This design was run with a modified .lib file in place of the original IHP SG13G2 PDK's. Gate delays, capacitances and power were changed (see the excerpt below), so these are not the results of the original IHP SG13G2. The PDK's .lef, .gds and wire RC files are unchanged.

`src/rtl/bus_defs_pkg.sv`:
```
// Shared definitions for the shared-memory bus controller: grant/request levels,
// FSM state encoding and bus owner codes.
package bus_defs_pkg;

    typedef enum logic {
        BUS_NOT_GRANTED = 1'b0,
        BUS_GRANTED     = 1'b1
    } grant_e;

    typedef enum logic {
        BUS_NOT_REQUESTED = 1'b0,
        BUS_REQUESTED     = 1'b1
    } request_e;

    typedef enum logic [1:0] {
        ST_IDLE  = 2'd0,
        ST_ISSUE = 2'd1,
        ST_WAIT  = 2'd2,
        ST_RESP  = 2'd3
    } state_e;

    typedef enum logic [1:0] {
        OWN_NONE = 2'b00,
        OWN_P1   = 2'b01,
        OWN_P2   = 2'b10
    } owner_e;

endpackage

```
`src/rtl/bus_timeout_counter.sv`:
```
// Counts consecutive WAIT cycles and flags the TIMEOUT-th one so the controller
// can abort a memory access that never completes.
module bus_timeout_counter #(
    parameter int TIMEOUT = 15
) (
    input  logic clk,
    input  logic reset,
    input  logic clear_i,
    input  logic enable_i,
    output logic expire_o
);

    localparam int CNT_W = (TIMEOUT > 1) ? $clog2(TIMEOUT) : 1;

    // count_q holds the number of WAIT cycles already completed, so the
    // TIMEOUT-th cycle is the one where count_q equals TIMEOUT-1.
    logic [CNT_W-1:0] count_q;

    assign expire_o = enable_i && (count_q == CNT_W'(TIMEOUT - 1));

    always_ff @(posedge clk) begin
        if (reset || clear_i) begin
            count_q <= '0;
        end else if (enable_i && !expire_o) begin
            count_q <= count_q + 1'b1;
        end
    end

endmodule

```
`src/rtl/shared_bus_controller.sv`:
```
// Executes one shared-memory transaction for the core granted by the arbiter.
// Define BUS_TIMEOUT_EN to bound WAIT to TIMEOUT cycles and flag aborts on bus_err.
module shared_bus_controller
    import bus_defs_pkg::*;
#(
    parameter int ADDR_W = 8,
    parameter int DATA_W = 16
`ifdef BUS_TIMEOUT_EN
    ,
    parameter int TIMEOUT = 15
`endif
) (
    input  logic              clk,
    input  logic              reset,
    input  logic              grant1,
    input  logic              grant2,
    output logic              arb_enable,
    input  logic              p1_req,
    input  logic              p2_req,
    input  logic              p1_we,
    input  logic              p2_we,
    input  logic [ADDR_W-1:0] p1_addr,
    input  logic [ADDR_W-1:0] p2_addr,
    input  logic [DATA_W-1:0] p1_wdata,
    input  logic [DATA_W-1:0] p2_wdata,
    output logic              p1_ack,
    output logic              p2_ack,
    output logic [DATA_W-1:0] p1_rdata,
    output logic [DATA_W-1:0] p2_rdata,
    output logic              bus_err,
    output logic              mem_req,
    output logic              mem_we,
    output logic [ADDR_W-1:0] mem_addr,
    output logic [DATA_W-1:0] mem_wdata,
    input  logic [DATA_W-1:0] mem_rdata,
    input  logic              mem_ready,
    output logic [1:0]        bus_owner
);

    state_e              state_q;
    owner_e              owner_q;
    logic                arb_enable_q;
    logic                mem_req_q;
    logic                mem_we_q;
    logic [ADDR_W-1:0]   mem_addr_q;
    logic [DATA_W-1:0]   mem_wdata_q;
    logic                p1_ack_q;
    logic                p2_ack_q;
    logic [DATA_W-1:0]   p1_rdata_q;
    logic [DATA_W-1:0]   p2_rdata_q;
    logic                sel_p1_d;
    logic                sel_p2_d;
    logic                tmo_expire;

    // P1 wins when both grants are high; a grant without its request is ignored.
    assign sel_p1_d = (grant1 == BUS_GRANTED) && (p1_req == BUS_REQUESTED);
    assign sel_p2_d = (grant2 == BUS_GRANTED) && (p2_req == BUS_REQUESTED);

`ifdef BUS_TIMEOUT_EN
    logic bus_err_q;

    bus_timeout_counter #(
        .TIMEOUT (TIMEOUT)
    ) u_timeout (
        .clk      (clk),
        .reset    (reset),
        .clear_i  (state_q != ST_WAIT),
        .enable_i (state_q == ST_WAIT),
        .expire_o (tmo_expire)
    );

    assign bus_err = bus_err_q;
`else
    assign tmo_expire = 1'b0;
    assign bus_err    = 1'b0;
`endif

    always_ff @(posedge clk) begin
        if (reset) begin
            state_q      <= ST_IDLE;
            owner_q      <= OWN_NONE;
            arb_enable_q <= 1'b1;
            mem_req_q    <= 1'b0;
            mem_we_q     <= 1'b0;
            mem_addr_q   <= '0;
            mem_wdata_q  <= '0;
            p1_ack_q     <= 1'b0;
            p2_ack_q     <= 1'b0;
            p1_rdata_q   <= '0;
            p2_rdata_q   <= '0;
`ifdef BUS_TIMEOUT_EN
            bus_err_q    <= 1'b0;
`endif
        end else begin
            // NOTE: pulse outputs default low each cycle; only the state that
            // owns the pulse raises it, so every pulse lasts exactly one cycle.
            mem_req_q <= 1'b0;
            p1_ack_q  <= 1'b0;
            p2_ack_q  <= 1'b0;
`ifdef BUS_TIMEOUT_EN
            bus_err_q <= 1'b0;
`endif
            case (state_q)
                ST_IDLE: begin
                    if (sel_p1_d || sel_p2_d) begin
                        owner_q      <= sel_p1_d ? OWN_P1 : OWN_P2;
                        mem_we_q     <= sel_p1_d ? p1_we    : p2_we;
                        mem_addr_q   <= sel_p1_d ? p1_addr  : p2_addr;
                        mem_wdata_q  <= sel_p1_d ? p1_wdata : p2_wdata;
                        mem_req_q    <= 1'b1;
                        arb_enable_q <= 1'b0;
                        state_q      <= ST_ISSUE;
                    end
                end
                ST_ISSUE: begin
                    state_q <= ST_WAIT;
                end
                ST_WAIT: begin
                    // A ready on the expiring cycle still completes normally.
                    if (mem_ready || tmo_expire) begin
                        if (mem_ready && !mem_we_q) begin
                            if (owner_q == OWN_P1) p1_rdata_q <= mem_rdata;
                            else                   p2_rdata_q <= mem_rdata;
                        end
                        p1_ack_q <= (owner_q == OWN_P1);
                        p2_ack_q <= (owner_q == OWN_P2);
`ifdef BUS_TIMEOUT_EN
                        bus_err_q <= !mem_ready;
`endif
                        state_q  <= ST_RESP;
                    end
                end
                ST_RESP: begin
                    owner_q      <= OWN_NONE;
                    arb_enable_q <= 1'b1;
                    state_q      <= ST_IDLE;
                end
                default: begin
                    state_q <= ST_IDLE;
                end
            endcase
        end
    end

    assign arb_enable = arb_enable_q;
    assign mem_req    = mem_req_q;
    assign mem_we     = mem_we_q;
    assign mem_addr   = mem_addr_q;
    assign mem_wdata  = mem_wdata_q;
    assign p1_ack     = p1_ack_q;
    assign p2_ack     = p2_ack_q;
    assign p1_rdata   = p1_rdata_q;
    assign p2_rdata   = p2_rdata_q;
    assign bus_owner  = owner_q;

endmodule

```
`config.mk`:
```
export PLATFORM = ihp-sg13g2
export DESIGN_NAME = shared_bus_controller
export DESIGN_NICKNAME = d
export VERILOG_FILES = /design/src/rtl/bus_defs_pkg.sv /design/src/rtl/bus_timeout_counter.sv /design/src/rtl/shared_bus_controller.sv
export SDC_FILE = /design/constraint.sdc
export NUM_CORES = 1
export LEC_CHECK = 0
export BUFFER_PORTS_ARGS = -buffer_cell sg13g2_buf_4
export CORE_ASPECT_RATIO = 1.75
export CORE_MARGIN = 20
export CORE_UTILIZATION = 51
export CTS_CLUSTER_DIAMETER = 30
export DETAILED_ROUTE_END_ITERATION = 6
export LIB_FILES = /design/modified/sg13g2_stdcell_typ_1p20V_25C.lib
export PLACE_DENSITY = 0.91
export SYNTH_ARGS = -nofsm -noshare
export SYNTH_HDL_FRONTEND = slang
export SYNTH_SLANG_ARGS = --single-unit
export TNS_END_PERCENT = 5
```
`constraint.sdc`:
```
create_clock -name clk -period 1.2 [get_ports clk]
set_input_delay 0.06 -clock clk [delete_from_list [all_inputs] [get_ports clk]]
set_output_delay 0.06 -clock clk [all_outputs]
set_load 0.03 [all_outputs]
```
`ihp-sg13g2_excerpts/config.mk`:
```
# Excerpt of ihp-sg13g2/config.mk
# A value set with ?= is a default, which the design's own settings replace.
export DONT_USE_CELLS += \
sg13g2_lgcp_1 \
sg13g2_sighold \
sg13g2_slgcp_1 \
sg13g2_dfrbp_2
export CORE_MARGIN ?= 17.5
export PLACE_DENSITY ?= 0.65
export MIN_ROUTING_LAYER    ?= Metal2
export MAX_ROUTING_LAYER    ?= Metal5
```
`ihp-sg13g2_excerpts/tech.lef`:
```
# Excerpt of ihp-sg13g2/lef/sg13g2_tech.lef
LAYER Metal1
  TYPE ROUTING ;
  DIRECTION HORIZONTAL ;
  PITCH 0.42 ;
  WIDTH 0.16 ;
END Metal1
LAYER Metal2
  TYPE ROUTING ;
  DIRECTION VERTICAL ;
  PITCH 0.48 ;
  WIDTH 0.20 ;
END Metal2
LAYER Metal3
  TYPE ROUTING ;
  DIRECTION HORIZONTAL ;
  PITCH 0.42 ;
  WIDTH 0.20 ;
END Metal3
LAYER Metal4
  TYPE ROUTING ;
  DIRECTION VERTICAL ;
  PITCH 0.48 ;
  WIDTH 0.20 ;
END Metal4
LAYER Metal5
  TYPE ROUTING ;
  DIRECTION HORIZONTAL ;
  PITCH 0.42 ;
  WIDTH 0.20 ;
END Metal5
# Excerpt of ihp-sg13g2/lef/sg13g2_stdcell.lef
SITE CoreSite
  CLASS CORE ;
  SIZE 0.48 BY 3.78 ;
END CoreSite
```
`ihp-sg13g2_excerpts/setRC.tcl`:
```
# Excerpt of ihp-sg13g2/setRC.tcl
# Resistance in kohm and capacitance in pF, per um of wire. Final timing uses extracted values instead.
set_layer_rc -layer Metal2 -resistance 2.53519E-03 -capacitance 1.69121E-04
set_layer_rc -layer Metal3 -resistance 1.54329E-03 -capacitance 1.82832E-04
set_layer_rc -layer Metal4 -resistance 6.31424E-04 -capacitance 1.66454E-04
set_layer_rc -layer Metal5 -resistance 6.84051E-04 -capacitance 8.57431E-05
set_wire_rc -signal -resistance 2.07259E-03 -capacitance 1.73072E-04
set_wire_rc -clock -resistance 2.48603E-03 -capacitance 1.44812E-04
```
`ihp-sg13g2_excerpts/modified/cells.lib`:
```
/* Modified .lib (not the original IHP SG13G2 values) */
/* An excerpt, not the whole library; the values are the modified ones that the flow read. It holds,
   for a selection of cell families, the type with the most instances after synthesis of the first
   run. It also covers part of the worst setup path after layout of the first run. Delay tables are
   given for some arcs of that path, cut to the rows and columns near its slews and loads. Of an
   arc's conditions, only those that set its delay on the path are kept. Further tables are
   examples, with their first few index points only. Everything else is left out. */
/* /design/modified/sg13g2_stdcell_typ_1p20V_25C.lib (modified) */
library (sg13g2_stdcell_typ_1p20V_25C) {
  delay_model : table_lookup;
  capacitive_load_unit (1,pf);
  leakage_power_unit : "1pW";
  time_unit : "1ns";
  voltage_unit : "1V";
  input_threshold_pct_fall : 50;
  input_threshold_pct_rise : 50;
  nom_voltage : 1.2;
  output_threshold_pct_fall : 50;
  output_threshold_pct_rise : 50;
  slew_lower_threshold_pct_fall : 20;
  slew_lower_threshold_pct_rise : 20;
  slew_upper_threshold_pct_fall : 80;
  slew_upper_threshold_pct_rise : 80;
  power_lut_template (POWER_7x7ds1) {
    variable_1 : input_transition_time;
    variable_2 : total_output_net_capacitance;
  }
  lu_table_template (TIMING_DELAY_7x7ds1) {
    variable_1 : input_net_transition;
    variable_2 : total_output_net_capacitance;
  }
  power_lut_template (passive_POWER_7x1ds1) {
    variable_1 : input_transition_time;
  }
  cell (sg13g2_a21oi_1) {
    area : 9.072;
    cell_leakage_power : 66.3967;
    pin (Y) {
      direction : "output";
      function : "!((A1*A2)+B1)";
      timing () {
        related_pin : "A1";
        timing_sense : negative_unate;
        timing_type : combinational;
        cell_rise (TIMING_DELAY_7x7ds1) {
          index_1 ("0.0186, 0.0966");
          index_2 ("0.001, 0.0234, 0.039");
          values ( \
            "0.0497248, 0.189425, 0.28486", \
            "0.0770067, 0.223832, 0.319716" \
          );
        }
      }
    }
    pin (A1) {
      direction : "input";
      capacitance : 0.00280295;
    }
    pin (A2) {
      direction : "input";
      capacitance : 0.00283603;
    }
    pin (B1) {
      direction : "input";
      capacitance : 0.00267681;
    }
  }
  cell (sg13g2_and3_1) {
    area : 12.7008;
    cell_leakage_power : 96.7969;
    pin (X) {
      direction : "output";
      function : "(A*B*C)";
      timing () {
        related_pin : "A";
        timing_sense : positive_unate;
        timing_type : combinational;
        cell_rise (TIMING_DELAY_7x7ds1) {
          index_1 ("0.0186, 0.0966");
          index_2 ("0.001, 0.0234, 0.039");
          values ( \
            "0.0961934, 0.177094, 0.224134", \
            "0.130219, 0.211665, 0.259014" \
          );
        }
      }
    }
    pin (A) {
      direction : "input";
      capacitance : 0.00319501;
    }
    pin (B) {
      direction : "input";
      capacitance : 0.00316816;
    }
    pin (C) {
      direction : "input";
      capacitance : 0.00317832;
    }
  }
  cell (sg13g2_buf_1) {
    area : 7.2576;
    cell_leakage_power : 75.0156;
    pin (X) {
      direction : "output";
      function : "A";
    }
    pin (A) {
      direction : "input";
      capacitance : 0.00215022;
    }
  }
  cell (sg13g2_buf_8) {
    area : 23.5872;
    pin (X) {
      direction : "output";
      function : "A";
      timing () {
        related_pin : "A";
        timing_sense : positive_unate;
        timing_type : combinational;
        cell_rise (TIMING_DELAY_7x7ds1) {
          index_1 ("0.0966, 0.174, 0.3294");
          index_2 ("0.001, 0.1872, 0.312");
          values ( \
            "0.0730692, 0.130802, 0.164902", \
            "0.0922553, 0.15152, 0.185546", \
            "0.119998, 0.182744, 0.216495" \
          );
        }
      }
    }
    pin (A) {
      direction : "input";
      capacitance : 0.00813749;
    }
  }
  cell (sg13g2_dfrbpq_1) {
    area : 48.9888;
    cell_leakage_power : 377.782;
    pin (Q) {
      direction : "output";
      function : "IQ";
      timing () {
        related_pin : "CLK";
        timing_sense : non_unate;
        timing_type : rising_edge;
        cell_fall (TIMING_DELAY_7x7ds1) {
          index_1 ("0.0186, 0.0966, 0.174");
          index_2 ("0.0234, 0.039");
          values ( \
            "0.242577, 0.282728", \
            "0.286349, 0.326659", \
            "0.315644, 0.35591" \
          );
        }
      }
    }
    pin (CLK) {
      direction : "input";
      capacitance : 0.00254811;
      internal_power () {
        rise_power (passive_POWER_7x1ds1) {
          index_1 ("0.0186, 0.0966, 0.174");
          values ( \
            "0.0058548, 0.00565007, 0.00566406" \
          );
        }
      }
    }
    pin (D) {
      direction : "input";
      capacitance : 0.00130605;
    }
    pin (RESET_B) {
      direction : "input";
      capacitance : 0.00467973;
    }
    ff (IQ,IQN) {
      clear : "RESET_B'";
      clocked_on : "CLK";
      next_state : "D";
    }
  }
  cell (sg13g2_inv_1) {
    area : 5.4432;
    cell_leakage_power : 74.9738;
    pin (Y) {
      direction : "output";
      function : "!(A)";
      timing () {
        related_pin : "A";
        timing_sense : negative_unate;
        timing_type : combinational;
        cell_rise (TIMING_DELAY_7x7ds1) {
          index_1 ("0.0186, 0.0966");
          index_2 ("0.001, 0.0234");
          values ( \
            "0.013984, 0.0577299", \
            "0.0270867, 0.0866177" \
          );
        }
      }
    }
    pin (A) {
      direction : "input";
      capacitance : 0.00298215;
    }
  }
  cell (sg13g2_mux2_1) {
    area : 18.144;
    cell_leakage_power : 189.681;
    pin (X) {
      direction : "output";
      function : "(!S*A0)+(S*A1)";
    }
    pin (A0) {
      direction : "input";
      capacitance : 0.00319763;
    }
    pin (A1) {
      direction : "input";
      capacitance : 0.0033173;
    }
    pin (S) {
      direction : "input";
      capacitance : 0.00580786;
    }
  }
  cell (sg13g2_mux2_2) {
    area : 19.9584;
    pin (X) {
      direction : "output";
      function : "(!S*A0)+(S*A1)";
      timing () {
        related_pin : "S";
        timing_sense : negative_unate;
        timing_type : combinational;
        when : "(A0 * !A1)";
        cell_fall (TIMING_DELAY_7x7ds1) {
          index_1 ("0.0186, 0.0966");
          index_2 ("0.001, 0.0468");
          values ( \
            "0.113572, 0.169373", \
            "0.137255, 0.193236" \
          );
        }
      }
    }
    pin (A0) {
      direction : "input";
      capacitance : 0.00318789;
    }
    pin (A1) {
      direction : "input";
      capacitance : 0.00330656;
    }
    pin (S) {
      direction : "input";
      capacitance : 0.00579851;
    }
  }
  cell (sg13g2_nand2b_2) {
    area : 14.5152;
    pin (Y) {
      direction : "output";
      function : "!(!A_N*B)";
      timing () {
        related_pin : "A_N";
        timing_sense : positive_unate;
        timing_type : combinational;
        cell_fall (TIMING_DELAY_7x7ds1) {
          index_1 ("0.0186, 0.0966");
          index_2 ("0.001, 0.0468");
          values ( \
            "0.102741, 0.229644", \
            "0.149312, 0.27649" \
          );
        }
      }
    }
    pin (A_N) {
      direction : "input";
      capacitance : 0.00257363;
    }
    pin (B) {
      direction : "input";
      capacitance : 0.00657032;
    }
  }
  cell (sg13g2_nand3b_1) {
    area : 12.7008;
    cell_leakage_power : 114.345;
    pin (Y) {
      direction : "output";
      function : "!(!A_N*B*C)";
    }
    pin (A_N) {
      direction : "input";
      capacitance : 0.0026004;
    }
    pin (B) {
      direction : "input";
      capacitance : 0.00347852;
    }
    pin (C) {
      direction : "input";
      capacitance : 0.00349811;
    }
  }
  cell (sg13g2_nor2b_1) {
    area : 9.072;
    cell_leakage_power : 141.981;
    pin (Y) {
      direction : "output";
      function : "!(A+!B_N)";
      internal_power () {
        related_pin : "B_N";
        rise_power (POWER_7x7ds1) {
          index_1 ("0.0186, 0.0966, 0.174");
          index_2 ("0.001, 0.0234");
          values ( \
            "0.00371096, 0.00385322", \
            "0.00362623, 0.00380831", \
            "0.00359786, 0.00376511" \
          );
        }
      }
    }
    pin (A) {
      direction : "input";
      capacitance : 0.0026896;
    }
    pin (B_N) {
      direction : "input";
      capacitance : 0.00208466;
    }
  }
  cell (sg13g2_nor4_2) {
    area : 21.7728;
    pin (Y) {
      direction : "output";
      function : "!(A+B+C+D)";
      timing () {
        related_pin : "C";
        timing_sense : negative_unate;
        timing_type : combinational;
        cell_rise (TIMING_DELAY_7x7ds1) {
          index_1 ("0.0186, 0.0966, 0.174");
          index_2 ("0.001, 0.0468, 0.078");
          values ( \
            "0.101553, 0.406822, 0.611552", \
            "0.127833, 0.435818, 0.641168", \
            "0.145499, 0.462778, 0.668393" \
          );
        }
      }
    }
    pin (A) {
      direction : "input";
      capacitance : 0.00529817;
    }
    pin (B) {
      direction : "input";
      capacitance : 0.00525979;
    }
    pin (C) {
      direction : "input";
      capacitance : 0.0052183;
    }
    pin (D) {
      direction : "input";
      capacitance : 0.00509125;
    }
  }
  cell (sg13g2_o21ai_1) {
    area : 9.072;
    cell_leakage_power : 132.972;
    pin (Y) {
      direction : "output";
      function : "!((A1+A2)*B1)";
      timing () {
        related_pin : "A1";
        timing_sense : negative_unate;
        timing_type : combinational;
        cell_rise (TIMING_DELAY_7x7ds1) {
          index_1 ("0.0186, 0.0966, 0.174");
          index_2 ("0.001, 0.0234, 0.039");
          values ( \
            "0.0481259, 0.161011, 0.238308", \
            "0.0686508, 0.184343, 0.261844", \
            "0.0819965, 0.204311, 0.282095" \
          );
        }
      }
      internal_power () {
        related_pin : "B1";
        rise_power (POWER_7x7ds1) {
          index_1 ("0.0186, 0.0966");
          index_2 ("0.001, 0.0234");
          values ( \
            "0.00105295, 0.00137225", \
            "0.00095759, 0.0012255" \
          );
        }
      }
    }
    pin (A1) {
      direction : "input";
      capacitance : 0.0034727;
    }
    pin (A2) {
      direction : "input";
      capacitance : 0.00344082;
    }
    pin (B1) {
      direction : "input";
      capacitance : 0.00330592;
    }
  }
  cell (sg13g2_or4_1) {
    area : 14.5152;
    cell_leakage_power : 104.252;
    pin (X) {
      direction : "output";
      function : "(A+B+C+D)";
      timing () {
        related_pin : "A";
        timing_sense : positive_unate;
        timing_type : combinational;
        cell_rise (TIMING_DELAY_7x7ds1) {
          index_1 ("0.0186, 0.0966, 0.174");
          index_2 ("0.001, 0.0234, 0.039");
          values ( \
            "0.052689, 0.107009, 0.141473", \
            "0.0862914, 0.140492, 0.174968", \
            "0.109511, 0.164675, 0.199026" \
          );
        }
      }
    }
    pin (A) {
      direction : "input";
      capacitance : 0.00346772;
    }
    pin (B) {
      direction : "input";
      capacitance : 0.00334618;
    }
    pin (C) {
      direction : "input";
      capacitance : 0.00330228;
    }
    pin (D) {
      direction : "input";
      capacitance : 0.00319227;
    }
  }
  cell (sg13g2_tiehi) {
    area : 7.2576;
    cell_leakage_power : 34.259;
    pin (L_HI) {
      direction : "output";
      function : "1";
    }
  }
  cell (sg13g2_xnor2_1) {
    area : 14.5152;
    cell_leakage_power : 126.599;
    pin (Y) {
      direction : "output";
      function : "!(A^B)";
      timing () {
        related_pin : "A";
        timing_sense : non_unate;
        timing_type : combinational;
        cell_rise (TIMING_DELAY_7x7ds1) {
          index_1 ("0.0186, 0.0966");
          index_2 ("0.001, 0.0234");
          values ( \
            "0.0522203, 0.178958", \
            "0.0786603, 0.20984" \
          );
        }
      }
    }
    pin (A) {
      direction : "input";
      capacitance : 0.00545314;
    }
    pin (B) {
      direction : "input";
      capacitance : 0.00493566;
    }
  }
}
```
Results with the modified .lib:
# ---- Use of the excerpt's cells after synthesis of the first run
# lib_cell count area_um2
set synth_cells_by_type {}
lappend synth_cells_by_type {nor2b_1 77 698.5}
lappend synth_cells_by_type {dfrbpq_1 65 3184.3}
lappend synth_cells_by_type {o21ai_1 53 480.8}
lappend synth_cells_by_type {a21oi_1 26 235.9}
lappend synth_cells_by_type {and3_1 25 317.5}
lappend synth_cells_by_type {buf_1 21 152.4}
lappend synth_cells_by_type {mux2_1 20 362.9}
lappend synth_cells_by_type {mux2_2 12 239.5}
lappend synth_cells_by_type {buf_8 4 94.3}
lappend synth_cells_by_type {nor4_2 2 43.5}
lappend synth_cells_by_type {nand3b_1 2 25.4}
lappend synth_cells_by_type {nand2b_2 1 14.5}
lappend synth_cells_by_type {or4_1 1 14.5}
lappend synth_cells_by_type {xnor2_1 1 14.5}
lappend synth_cells_by_type {tiehi 1 7.3}
lappend synth_cells_by_type {inv_1 1 5.4}
lappend synth_cells_by_type {{other types (15)} 29 391.8}
lappend synth_cells_by_type {total 341 6283.2}

# ---- Cell delays on the worst setup path of the routed design of the first run
# Extracted parasitics: loads include the wires, and delays are computed at the effective capacitance, not at the whole load.
dict set report layout_launch {
  path_type {register -> register}
  launch_clock_arrival_ns 0.2157
}
# lib_cell pins edges wire_delay_in_ns input_slew_ns fanout output_load_pF cell_delay_ns out_arrival_ns
set layout_path_arcs {}
lappend layout_path_arcs {dfrbpq_1 {CLK -> Q} {rise -> fall} 0.0000 0.0191 6 0.0242 0.2450 0.4606}
lappend layout_path_arcs {nand2b_2 {A_N -> Y} {fall -> fall} 0.0002 0.0929 2 0.0106 0.1737 0.6346}
lappend layout_path_arcs {nor4_2 {C -> Y} {fall -> rise} 0.0001 0.0746 3 0.0266 0.2921 0.9267}
lappend layout_path_arcs {buf_8 {A -> X} {rise -> rise} 0.0002 0.3058 8 0.0606 0.1352 1.0622}
lappend layout_path_arcs {mux2_2 {S -> X} {rise -> fall} 0.0016 0.0410 1 0.0044 0.1246 1.1883}
dict set report layout_capture {
  t_arrival_ns 1.1884
  required_time_ns 1.2773
  setup_slack_ns 0.0889
}

Results with the modified .lib:
==> flow_summary.yaml, run 1 <==
sta:
  layout_setup_ws_ps: 88.9
  finalCritPeriodShare_pct: 92.6
  period_minus_slack_ps: 1110
  slew_headroom_pct: 87.5
  rsz0062_at_grt: "no"
  hold_slack_ps: 32.3
  final.setup.tns_ps: 0
  hold_viol: 0
  fin_skew_ps: 10.4
  drv_fanout: 1
  slew_violations: 0
  worst_pin_slew_ps: 312
  fmax_ghz: 0.900
  setup_viol: 0
routing:
  drt_wl_total_um: 14800
  dr.pass1.iters: 4
  via_per_inst: 5.13
  drtAntennaViolNets: 0
  route.detailed.drc: 0
  drtIter0Drc: 200
  route.detailed.wl_per_inst_um: 25.5
  via_count: 2983
yosys:
  synth_comb_area_leader: "simple AND/OR/NAND/NOR gates"
  synth_seq_cells: 65
  yosys_warnings: 1
  yosysMostFrequentCell: "nor2b_1"
  synth_seq_area_share_pct: 50.7
  synth_top_cell_area_share_pct: 50.7
  synth_top_area_cell: "dfrbpq_1"
  synth_simple_gate_area_share_pct: 20.2
  yosys-top-cells-count: "77 x nor2b_1, 65 x dfrbpq_1, 53 x o21ai_1"
  yosys_most_used_dff: "dfrbpq_1"
  syn_inst: 341
  syn_area_per_cell_um2: 18.4
  synthMuxAreaShare_pct: 9.59
  syn_area_um2: 6280
  synthDistinctLibCells: 31
  synthTopCellsByArea: "dfrbpq_1 51%, nor2b_1 11%, o21ai_1 7.7%, mux2_1 5.8%, and3_1 5.1%"
  synth_compound_area_share_pct: 12.0
  synthXorXnorAreaFrac_pct: 0.231
pwr:
  powerDensity_nw_per_um2: 489
  power.total_mw: 4.66
  power_leakage_nw: 171
  peakVddDrop_v: 0.00468
floorplanning:
  die-area_um2: 23100
  std_cell_rows: 38
  taps: 0
  initial_utilization_pct: 52.4
  ios: 137
  die_x_um: 124
  core_um2: 12000
  dieHeight_um: 187
grt:
  grt_max_degree: 17
  grt_first_pass_wirelength_um: 22500
  grt.total_usage_pct: 9.13
  antenna_found_initial: 0
  first_global_vias: 3153
  grt_remaining_overflow: 0
clock_tree:
  post_cts.repair.setup_buffers: 0
  cts_tree: "done"
  clk_pin_slew_ps: 20
  htree_levels: 4
  clockBufferDepth: 2
  root_buffer: "buf_8"
  cts_hold_buf: 0
  cts.sinks: 65
  ctsResizeCount: 0
  insertion_delay_ps: 220
  cts_buffers: 17
worst_setup_path:
  startpoint: "bus_owner[1]"
  crit_path_end_kind: "flip-flop"
  rrSetupSlack_ps: 90
  reg2reg_from: "bus_owner[1]"
  crit_family: "simple AND/OR/NAND/NOR gates"
  crit_required_ps: 1280
  cp-start-kind: "flip-flop"
  crit_path_max_incr_delay_ps: 290
  path_cells: "nand2b_2 -> nor4_2 -> buf_8 -> mux2_2"
  cp_data_arrival_time_ps: 1190
  cp_slowest_cell: "nor4_2"
  critPathKind: "flip-flop to flip-flop"
  timing.critical_path.buf_inv: 1
  worst-path-max-fanout: 8
outcome:
  outcome: "finished, violations left"
  violations: "max-fanout violations"
place:
  placed_cells: 549
  port_buffers: 135
  pre_cts_slack_ps: 92.0
  hpwl_um: 11900
  postPlaceCellArea_um2: 8640
  gp_congestion: 0.575
layout:
  drive_gt1_share_pct: 32.9
  syn_to_final_growth_pct: 51.6
  fin_area_um2: 9530
  final_util_pct: 79.4
  fin_nets: 641
  diodes: 0
  final_cells: 581
job:
  cap_violations: 0
worst_hold_path:
  hold_class: "input pin to flip-flop"
  min_from: "p2_wdata[2]"
power by group:
part | switching [mW] | total, mW | internal, mW
registers | 0.0449 | 1.68 | 1.64
clock network | 0.764 | 2.31 | 1.55
logic | 0.386 | 0.659 | 0.273
total | 1.20 | 4.66 | 3.46
worst register-to-register path: cells and delay by family, from the launching register on:
kind                   cells  stage delay, ps
buffers and inverters      1             140
and+or+nand+nor            2             460
muxes                      1             130
DFF                        1             240
path summary, 6_finish.rpt:
kind,cells past startpoint,endpoint
worst max-delay path,4,p1_rdata[7]
worst min-delay path,3,mem_wdata[2]
worst max register to register,4,p1_rdata[7]
worst min register to register,3,mem_addr[6]
cells by family (layout without fill, tap and decap cells):
| family | after synthesis | in the layout |
|---|---|---|
| and+or+nand+nor | 125 | 125 |
| AOI/OAI and AO/OA | 82 | 82 |
| DFF | 65 | 65 |
| buffers and inverters | 34 | 210 |
| muxes | 32 | 32 |
| other | 2 | 66 |
| xor gates and xnor gates | 1 | 1 |
per-layer routing:
layer / wire, µm / share of wire (%) / global-route usage [%]
Metal2: 8940 / 60 / 26.3
Metal4: 148 / 1.0 / 0
Metal5: 0 / 0 / 0
Metal3: 5720 / 39 / 12.3
cell type report:
class	count	area, µm²
Timing Repair Buffer	177	2330
Sequential cell	65	3180
Multi-Input combinational cell	240	2640
Fill cell	460	2470
Clock buffer	32	885
Inverter	1	5.44
Tie cell	66	479
sequential cells by signal, summed over array words and instances (netlist names), 2 cells and up:
| signal | flops |
|---|---|
| mem_wdata | 16 |
| p1_rdata | 16 |
| p2_rdata | 16 |
| mem_addr | 8 |
| bus_owner | 2 |
| state_q | 2 |
layout by cell type, fill, tap and decap left out, types with 2 or more instances in the layout:
master | Yosys | routed
buf_4 | 2 | 135
nor2b_1 | 77 | 77
dfrbpq_1 | 65 | 65
tiehi | 1 | 65
o21ai_1 | 53 | 53
buf_1 | 21 | 36
a21oi_1 | 26 | 26
and3_1 | 25 | 25
mux2_1 | 20 | 20
buf_2 | 3 | 17
buf_16 | 3 | 16
mux2_2 | 12 | 12
buf_8 | 4 | 5
nor2_1 | 4 | 4
nand2_2 | 2 | 2
nor4_2 | 2 | 2
and2_1 | 2 | 2
a22oi_1 | 2 | 2
nand3b_1 | 2 | 2
nand3_1 | 2 | 2
nand2b_1 | 2 | 2
nor4_1 | 2 | 2
No activity file was read; power rests on OpenSTA's default activity.
==> run 2: changes to the inputs <==
--- a/config.mk
+++ b/config.mk
@@ -8,11 +8,11 @@
 export BUFFER_PORTS_ARGS = -buffer_cell sg13g2_buf_4
 export CORE_ASPECT_RATIO = 1.75
 export CORE_MARGIN = 20
-export CORE_UTILIZATION = 51
+export CORE_UTILIZATION = 46
 export CTS_CLUSTER_DIAMETER = 30
 export DETAILED_ROUTE_END_ITERATION = 6
 export LIB_FILES = /design/modified/sg13g2_stdcell_typ_1p20V_25C.lib
-export PLACE_DENSITY = 0.91
+export PLACE_DENSITY = 0.87
 export SYNTH_ARGS = -nofsm -noshare
 export SYNTH_HDL_FRONTEND = slang
 export SYNTH_SLANG_ARGS = --single-unit
==> constraint.sdc (replaced) <==
create_clock -name clk -period 1 [get_ports clk]
set_input_delay 0.1 -clock clk [delete_from_list [all_inputs] [get_ports clk]]
set_output_delay 0.1 -clock clk [all_outputs]
set_load 0.03 [all_outputs]
Results with the modified .lib:
==> run 2 against run 1 <==
  * The flow still finishes with violations (max-fanout violations)
  * Clock skew shrank 2.9 ps
  * Core utilization shrank 7.3 points
  * Fmax grew 18%
  * Non-clock buffer count grew 8
  * Largest cell class unchanged
  * Setup slack lost 33 ps
  * Cell count grew 1.4%
  * Combinational power grew 21%
  * Count of clock-buffer cells in the layout is the same
  * Critical endpoint is now mem_addr[2]
  * Critical path depth is the same
  * Sequential power grew 20%
  * Wire length grew 0.52%
==> flow_summary.yaml, run 2 (same netlist as run 1, synthesis figures left out) <==
pwr:
  p_sw_mw: 1.41
  seqPwrFrac_pct: 36.3
  power.total_mw: 5.57
  p_int_mw: 4.16
  peakVddDrop_v: 0.0123
  switching_share_pct: 25.3
  p_clk_share_pct: 49.3
  combPwrFrac_pct: 14.4
  power_leakage_nw: 210
  powerDensity_nw_per_um2: 581
sta:
  drv_fanout: 1
  hold_slack_ps: 69.0
  fmax_ghz: 1.06
  fin_skew_ps: 7.51
  period_minus_slack_ps: 945
  worst_pin_slew_ps: 157
  rsz0062_at_grt: "no"
  hold_viol: 0
  final.setup.tns_ps: 0
  layout_setup_ws_ps: 55.4
  slew_headroom_pct: 93.7
  finalCritPeriodShare_pct: 94.5
  slew_violations: 0
  setup_viol: 0
routing:
  drt_wl_total_um: 14900
  drtAntennaViolNets: 0
  dr.pass1.iters: 4
  drtIter0Drc: 203
  via_per_inst: 5.12
  route.detailed.drc: 0
  via_count: 3015
  route.detailed.wl_per_inst_um: 25.3
place:
  hpwl_um: 12300
  pre_cts_slack_ps: 37.8
  gp_congestion: 0.609
  port_buffers: 135
  placed_cells: 555
worst_setup_path:
  rrSetupSlack_ps: 60
  cp-start-kind: "flip-flop"
  rr_endpoint: "mem_addr[2]"
  reg2reg_depth: 4
  critPathKind: "flip-flop to flip-flop"
  worst-path-max-fanout: 8
  crit_path_end_kind: "flip-flop"
  cp_data_arrival_time_ps: 1010
  crit_required_ps: 1060
  reg2reg_from: "state_q[0]"
layout:
  mostFrequentLayoutCells: "137 x buf_4, 77 x nor2b_1, 65 x tiehi"
  syn_to_final_growth_pct: 52.4
  fin_nets: 649
  final_common_cell: "buf_4"
  final_cells: 589
  diodes: 0
  drive_gt1_share_pct: 33.4
clock_tree:
  root_buffer: "buf_8"
  insertion_delay_ps: 220
  cts.sinks: 65
  clockBufferDepth: 2
  cts_buffers: 17
  htree_levels: 4
  clk_pin_slew_ps: 20
  cts_hold_buf: 0
  cts_tree: "done"
grt:
  grt_max_degree: 17
  first_global_vias: 3122
  antenna_found_initial: 0
  grt_remaining_overflow: 0
  grt.total_usage_pct: 8.35
  grt_first_pass_wirelength_um: 22500
floorplanning:
  dieHeight_um: 195
  taps: 0
  die-area_um2: 25000
  initial_utilization_pct: 47.3
  core_um2: 13300
  die_x_um: 128
  std_cell_rows: 40
  ios: 137
worst_hold_path:
  min_from: "p2_addr[0]"
  whs_endpoint: "mem_addr[0]"
  hold_class: "input pin to flip-flop"
  holdPathStages: 3
outcome:
  outcome: "finished, violations left"
  violations: "max-fanout violations"
job:
  cap_violations: 0
==> run 2: cell types whose count changed in the layout (fill, tap and decap cells not counted) <==
cell and delta:
buf_1 +5, dfrbpq_1 -3, buf_2 +3, buf_4 +2, dfrbpq_2 +3, buf_8 -2
==> run 2: final cells by class <==
| type | count | area (µm²) |
|---|---|---|
| Tie cell | 66 | 479 |
| Multi-Input combinational cell | 240 | 2640 |
| Timing Repair Buffer | 185 | 2380 |
| Fill cell | 598 | 3700 |
| Inverter | 1 | 5.44 |
| Clock buffer | 32 | 885 |
| Sequential cell | 65 | 3190 |
==> run 2: what timing repair did <==
| action | CTS | global route |
|---|---|---|
| endpoints found under the hold margin | 0 | 0 |
| setup buffers | 0 | 2 |
| setup endpoints to repair | 0 | 7 |
| gates resized for setup | 0 | 3 |
==> run 2: metal layers <==
metal	GRT usage, %	wire length (µm)
Metal2	21.8	8450
Metal5	0	29
Metal4	0.543	458
Metal3	12.1	5950
==> run 2: worst max-delay path by stage <==
stage	startpoint	endpoint	slack [ps]	cells past startpoint
floorplan	bus_owner[1]	p1_rdata[12]	20	5
global placement	bus_owner[1]	p1_rdata[6]	80	5
detailed placement	state_q[1]	p2_rdata[0]	40	5
CTS	state_q[1]	p2_rdata[0]	30	5
global route	state_q[0]	mem_wdata[1]	10	5
finish	state_q[0]	mem_addr[2]	60	4
==> run 2: power groups by stage <==
stage	logic, mW	clock network (mW)	registers [mW]
floorplan	0.368	0	2.14
global placement	0.772	0	2.02
global route	0.869	2.90	2.03
finish	0.800	2.75	2.02
detailed placement	0.790	0	2.03
CTS	0.797	2.80	2.02
==> run 2: stage by stage <==
| stage | instance area, µm² | util (%) |
|---|---|---|
| detailed placement | 8670 | 65.3 |
| finish | 9580 | 72.1 |
| global placement | 8670 | 65.3 |
| global route | 9580 | 72.1 |
| CTS | 9550 | 71.9 |
| floorplan | 6750 | - |
==> run 2: worst max-delay path, cell delays in order (launching register included) <==
cell and delay, ps:
dfrbpq_1 260, or2_2 140, or3_1 200, buf_2 120
o21ai_1 80
